--- config.mk ---
export PLATFORM = asap7
export DESIGN_NAME = aeg_dispatch
export DESIGN_NICKNAME = d
export VERILOG_FILES = /design/src/rtl/aeg_dispatch.sv
export SDC_FILE = /design/constraint.sdc
export NUM_CORES = 2
export LEC_CHECK = 0
export BUFFER_PORTS_ARGS = -buffer_cell BUFx2_ASAP7_75t_R
export CAP_MARGIN = 40
export CORE_MARGIN = 1
export CORE_UTILIZATION = 30
export CORNER = WC
export CTS_BUF_LIST = BUFx8_ASAP7_75t_R
export DETAILED_ROUTE_END_ITERATION = 8
export GPL_ROUTABILITY_DRIVEN = 0
export PLACE_DENSITY = 0.51
export SLEW_MARGIN = 20
export SYNTH_ARGS = -nofsm -noshare
export SYNTH_HDL_FRONTEND = slang
export SYNTH_SLANG_ARGS = --single-unit
export TNS_END_PERCENT = 20
--- constraint.sdc ---
# times in ps, capacitances in fF
create_clock -name clk -period 566 [get_ports clk]
set_input_delay 141.5 -clock clk [delete_from_list [all_inputs] [get_ports clk]]
set_output_delay 141.5 -clock clk [all_outputs]
set_load 1 [all_outputs]
--- src/rtl/aeg_dispatch.sv ---
// -----------------------------------------------------------------------------
// aeg_dispatch
//   Dispatch-side control stage. Owns the AEG register file, answers host AEG
//   reads, launches the kernel on CAEP KRN_CAEP and reports idle/stall and
//   exception status back to dispatch.
//
// Handshake: there is no back-pressure. Every instruction input is a single-
//   cycle pulse sampled on a rising clk edge. Every response (krn_start,
//   cae_ret_data_vld, cae_exception) is a single-cycle pulse registered on the
//   following edge. A response is never withheld: an out-of-range read still
//   returns data 0 together with vld.
//
// Ports
//   clk, i_reset_n      clock, asynchronous active-low reset
//   inst_*              decoded instruction fields from the decoder
//   cae_data            host write data
//   krn_done            kernel completion pulse
//   krn_rslt_*          kernel result write into the AEG file
//   krn_start           kernel launch pulse
//   aeg_flat            all AEGs, AEG n in bits [64n+63:64n]
//   cae_aeg_cnt         constant NUM_AEG
//   cae_ret_data/_vld   AEG read return
//   cae_exception       exception flags (bits 0..3 used)
//   cae_idle/cae_stall  kernel running status
//   dbg_state           current FSM state (0 = IDLE, 1 = BUSY)
// -----------------------------------------------------------------------------
module aeg_dispatch #(
   parameter int NUM_AEG  = 16,
   parameter int KRN_CAEP = 0
) (
   input  logic                    clk,
   input  logic                    i_reset_n,
   input  logic                    inst_val,
   input  logic [4:0]              inst_caep,
   input  logic                    inst_aeg_wr,
   input  logic                    inst_aeg_rd,
   input  logic [17:0]             inst_aeg_idx,
   input  logic [63:0]             cae_data,
   input  logic                    krn_done,
   input  logic                    krn_rslt_we,
   input  logic [5:0]              krn_rslt_idx,
   input  logic [63:0]             krn_rslt_data,
   output logic                    krn_start,
   output logic [NUM_AEG*64-1:0]   aeg_flat,
   output logic [17:0]             cae_aeg_cnt,
   output logic [63:0]             cae_ret_data,
   output logic                    cae_ret_data_vld,
   output logic [15:0]             cae_exception,
   output logic                    cae_idle,
   output logic                    cae_stall,
   output logic                    dbg_state
);

   localparam int IW = (NUM_AEG > 1) ? $clog2(NUM_AEG) : 1;

   typedef enum logic {
      IDLE = 1'b0,
      BUSY = 1'b1
   } state_t;

   state_t      state_q;
   state_t      state_d;
   logic [63:0] aeg_q [NUM_AEG];

   logic host_in_range;
   logic krn_in_range;
   logic is_krn_caep;
   logic launch;
   logic host_wr_ok;
   logic krn_wr_ok;

   assign host_in_range = (inst_aeg_idx < 18'(NUM_AEG));
   assign krn_in_range  = ({1'b0, krn_rslt_idx} < 7'(NUM_AEG));
   assign is_krn_caep   = (inst_caep == 5'(KRN_CAEP));
   assign launch        = inst_val && is_krn_caep && (state_q == IDLE);
   // Host writes are only honoured while no kernel is running.
   assign host_wr_ok    = inst_aeg_wr && host_in_range && (state_q == IDLE);
   assign krn_wr_ok     = krn_rslt_we && krn_in_range;

   // ---------------- FSM ----------------
   always_ff @(posedge clk or negedge i_reset_n) begin
      if (!i_reset_n) begin
         state_q <= IDLE;
      end else begin
         state_q <= state_d;
      end
   end

   // krn_done while IDLE is ignored, so launch has no competitor in IDLE.
   always_comb begin
      state_d = state_q;
      case (state_q)
         IDLE: if (launch)   state_d = BUSY;
         BUSY: if (krn_done) state_d = IDLE;
         default:            state_d = IDLE;
      endcase
   end

   assign cae_stall   = (state_q == BUSY);
   assign cae_idle    = (state_q == IDLE);
   assign dbg_state   = state_q;
   assign cae_aeg_cnt = 18'(NUM_AEG);

   // ---------------- AEG file ----------------
   // Host write has priority over a kernel result write to the same register.
   always_ff @(posedge clk or negedge i_reset_n) begin
      if (!i_reset_n) begin
         for (int i = 0; i < NUM_AEG; i++) aeg_q[i] <= '0;
      end else begin
         for (int i = 0; i < NUM_AEG; i++) begin
            if (host_wr_ok && (inst_aeg_idx[IW-1:0] == IW'(i))) begin
               aeg_q[i] <= cae_data;
            end else if (krn_wr_ok && (krn_rslt_idx[IW-1:0] == IW'(i))) begin
               aeg_q[i] <= krn_rslt_data;
            end
         end
      end
   end

   always_comb begin
      aeg_flat = '0;
      for (int i = 0; i < NUM_AEG; i++) aeg_flat[64*i +: 64] = aeg_q[i];
   end

   // ---------------- responses ----------------
   // The read samples aeg_q before any same-edge write lands, so a colliding
   // read returns the old value.
   always_ff @(posedge clk or negedge i_reset_n) begin
      if (!i_reset_n) begin
         krn_start        <= 1'b0;
         cae_ret_data     <= '0;
         cae_ret_data_vld <= 1'b0;
         cae_exception    <= '0;
      end else begin
         krn_start        <= launch;
         cae_ret_data_vld <= inst_aeg_rd;
         if (inst_aeg_rd) begin
            cae_ret_data <= host_in_range ? aeg_q[inst_aeg_idx[IW-1:0]] : 64'd0;
         end
         cae_exception     <= '0;
         cae_exception[0]  <= inst_val && !is_krn_caep;
         cae_exception[1]  <= (inst_aeg_rd || inst_aeg_wr) && !host_in_range;
         cae_exception[2]  <= inst_aeg_wr && (state_q == BUSY);
         cae_exception[3]  <= inst_val && is_krn_caep && (state_q == BUSY);
      end
   end

endmodule

==> impl_metrics.json <==
{
  "die_h_um": 61.2,
  "fin_total_pwr_w": 0.00622,
  "m4_length_um": 6750,
  "clock_latency_ps": 177,
  "grtUsageTotal": 0.148,
  "timing.rr.start": "cae_stall",
  "post-route-util": 0.363,
  "ir_drop_v": 0.00221,
  "final_nets": 11000,
  "holdBufCountCts": 13,
  "routedWlPerCell_um": 4.20,
  "max-cap-violations": 0,
  "m3_length_um": 23200,
  "portBuffers": 1260,
  "wirelength_um": 48600,
  "path_cells": "NAND2x1, BUFx2, OR2x2, OR3x1, BUFx5, OA21x2",
  "cts.path.max_buffers": 4,
  "critPathKind": "reg2reg",
  "stdcell_count": 11600,
  "crit_required_ps": 711,
  "rows": 219,
  "synth_seq_area_share": 0.395,
  "cp_num_buf_inv": 2,
  "cts_root_buf": "BUFx8",
  "core_area_um2": 3500,
  "layout-drive-gt1-share": 0.366,
  "synthDistinctLibCells": 24,
  "die_area_um2": 3750,
  "cp.depth": 6,
  "intPower_w": 0.00405,
  "synth_seq_cells": 1095,
  "syn_avg_cell_area_um2": 0.126,
  "htreeDepth": 4,
  "slowest_stage": "DFFASRHQNx1",
  "die_w_um": 61.2,
  "fin_skew_ps": 11.1,
  "slew_headroom": 0.301,
  "ys.flop_type": "DFFASRHQNx1",
  "holdWs_ps": 25.5,
  "dpl.hpwl_um": 37000,
  "yosys_warnings": 1,
  "grt_max_degree": 81,
  "grt_pass1_vias": 82800,
  "rr_endpoint": "aeg_flat[765]",
  "combPwrFrac": 0.339,
  "power_density_nw_per_um2": 4900,
  "rsz0062_at_grt": "false",
  "r2r_slack_ps": 25,
  "synth_top_area_frac": 0.395,
  "synth_area_leaders": "DFFASRHQNx1 39%, OA211x2 9.9%, NAND2x1 8.1%, AOI21x1 7.8%, OA21x2 6.8%",
  "seqPwrFrac": 0.394,
  "critPathTopFamily": "simple AND/OR/NAND/NOR gates",
  "r2r_cells": 6,
  "drtAntennaViolNets": 0,
  "netlist_area_um2": 1050,
  "grt-ovfl-total": 0,
  "via_per_inst": 8.67,
  "drc": 0,
  "first_pass_iters": 5,
  "cp.arrival_ps": 686,
  "cts_setup_buffers": 0,
  "antennaDiodeCount": 0,
  "status": "completed",
  "switchingPower_w": 0.00215,
  "cp_slowest_stage_delay_ps": 97,
  "grt_pass1_wl_um": 64400,
  "initial_core_util": 0.301,
  "worstHoldStart": "inst_val",
  "synth_common_cells": "1235 x INVx1, 1095 x DFFASRHQNx1, 969 x NAND2x1",
  "clk_pin_slew_worst_paths_ps": 20,
  "crit_end": "aeg_flat[765]",
  "fmax_ghz": 1.85,
  "multi_input_area_um2": 516,
  "syn_to_final_growth_pct": 20.6,
  "timing_hold_violations_final": 0,
  "dpl.cell_count": 11300,
  "wl_m2_um": 16900,
  "leakagePower_nw": 13700,
  "cts_made_buffers": 159,
  "cts_tree": "built",
  "min_path_type": "in2reg",
  "setup_viol": 0,
  "cp_max_fo": 23,
  "yosysTopAreaCell": "DFFASRHQNx1",
  "yosysMostFrequentCell": "INVx1",
  "vias": 100000,
  "drt_iter0_markers": 2696,
  "min_path_cells": 3,
  "clock-sinks": 1095,
  "synthCells": 8381,
  "min_period_ps": 541,
  "worst_setup_path_end_kind": "register",
  "fin_crit_sh": 0.956,
  "p_clk_frac": 0.267,
  "cts_resized": 0,
  "ys_async_sr_fraction": 1.00,
  "n_fill_cell": 17700,
  "register_area_um2": 415,
  "startpoint_type": "register",
  "crit_path_start": "cae_stall",
  "drv_slew": 0,
  "io_pins": 1291,
  "p_sw_frac": 0.346,
  "worstMarginPinSlew_ps": 224
}
-- flip-flops by register name, indices dropped and copies added (netlist names) --
signal,cells
aeg_flat,1024
cae_ret_data,64
cae_exception,4
cae_ret_data_vld,1
cae_stall,1
krn_start,1
-- kinds of logic after synthesis --
family / share of synthesized area
and+or+nand+nor: 0.206
other: 0.0000832
buffers and inverters: 0.115
DFF: 0.395
AOI/OAI and AO/OA: 0.285
-- per-layer routing --
metal  global-route usage  vias up  share of wire
M5                 0.0310       12          0.034
M7                      0        -        0.00010
M1                      -    31700              -
M3                  0.299     9603           0.48
M2                  0.335    57500           0.35
M4                 0.0557     1347           0.14
M6                0.00122        4        0.00084
-- metrics by stage --
step | cell area, µm² | TNS [ps] | setup slack, ps
6_report | 1270 | 0 | 24.9
5_1_grt | 1270 | 0 | 4.45
4_1_cts | 1270 | 0 | 6.58
3_5_place_dp | 1230 | -68636 | -111
3_3_place_gp | 1230 | -66139 | -107
2_1_floorplan | 1100 | -41.0 | -0.684
-- final cells by class --
| type | instances | share of cell area |
|---|---|---|
| flip-flops and latches | 1095 | 0.327 |
| repair buffers | 2027 | 0.140 |
| inverters | 1235 | 0.0426 |
| multi-input cells | 5144 | 0.407 |
| clock inverters | 84 | 0.00331 |
| clock buffers | 191 | 0.0263 |
| tie cells | 1125 | 0.0388 |
| well taps | 659 | 0.0151 |
-- layout by cell type (no fill, tap or decap), types with 4 or more instances in the layout --
cell         instances
AND4x1               7
OA21x2             705
BUFx2             1495
TIELOx1             29
AO21x1             260
INVx1             1292
OR3x1              521
OR5x1                7
NAND2x1            969
AND2x2               8
INVx3                8
BUFx6f             311
BUFx3              148
INVx2               16
AOI21x1            701
BUFx16f              4
NOR2x1             333
OR4x1               73
BUFx5               62
NOR3x1               6
TIEHIx1           1096
DFFASRHQNx1       1095
OA211x2            896
OR2x2              137
AND3x1             390
BUFx8              193
AO221x1            128
-- power by group through the flow --
stage / Sequential, W / Combinational [W] / Clock (W)
4_1_cts: 0.00244 / 0.00210 / 0.00166
3_5_place_dp: 0.00247 / 0.00209 / 0
5_1_grt: 0.00246 / 0.00220 / 0.00173
2_1_floorplan: 0.00235 / 0.00137 / 0
3_3_place_gp: 0.00247 / 0.00207 / 0
6_report: 0.00245 / 0.00211 / 0.00166
-- how the worst min path moves through the flow --
| stage | slack [ps] | endpoint |
|---|---|---|
| after floorplan | 111 | aeg_flat[130] |
| after global placement | 111 | cae_ret_data[33] |
| after detailed placement | 111 | cae_ret_data[3] |
| after CTS | 0.6 | aeg_flat[399] |
| after global routing | 5 | aeg_flat[399] |
| final | 25 | cae_exception[0] |
-- tightest hold or removal path: stages --
cell,delay [ps]
BUFx2,23
BUFx2,30
AND2x2,31
(Power assumes the default switching activity.)
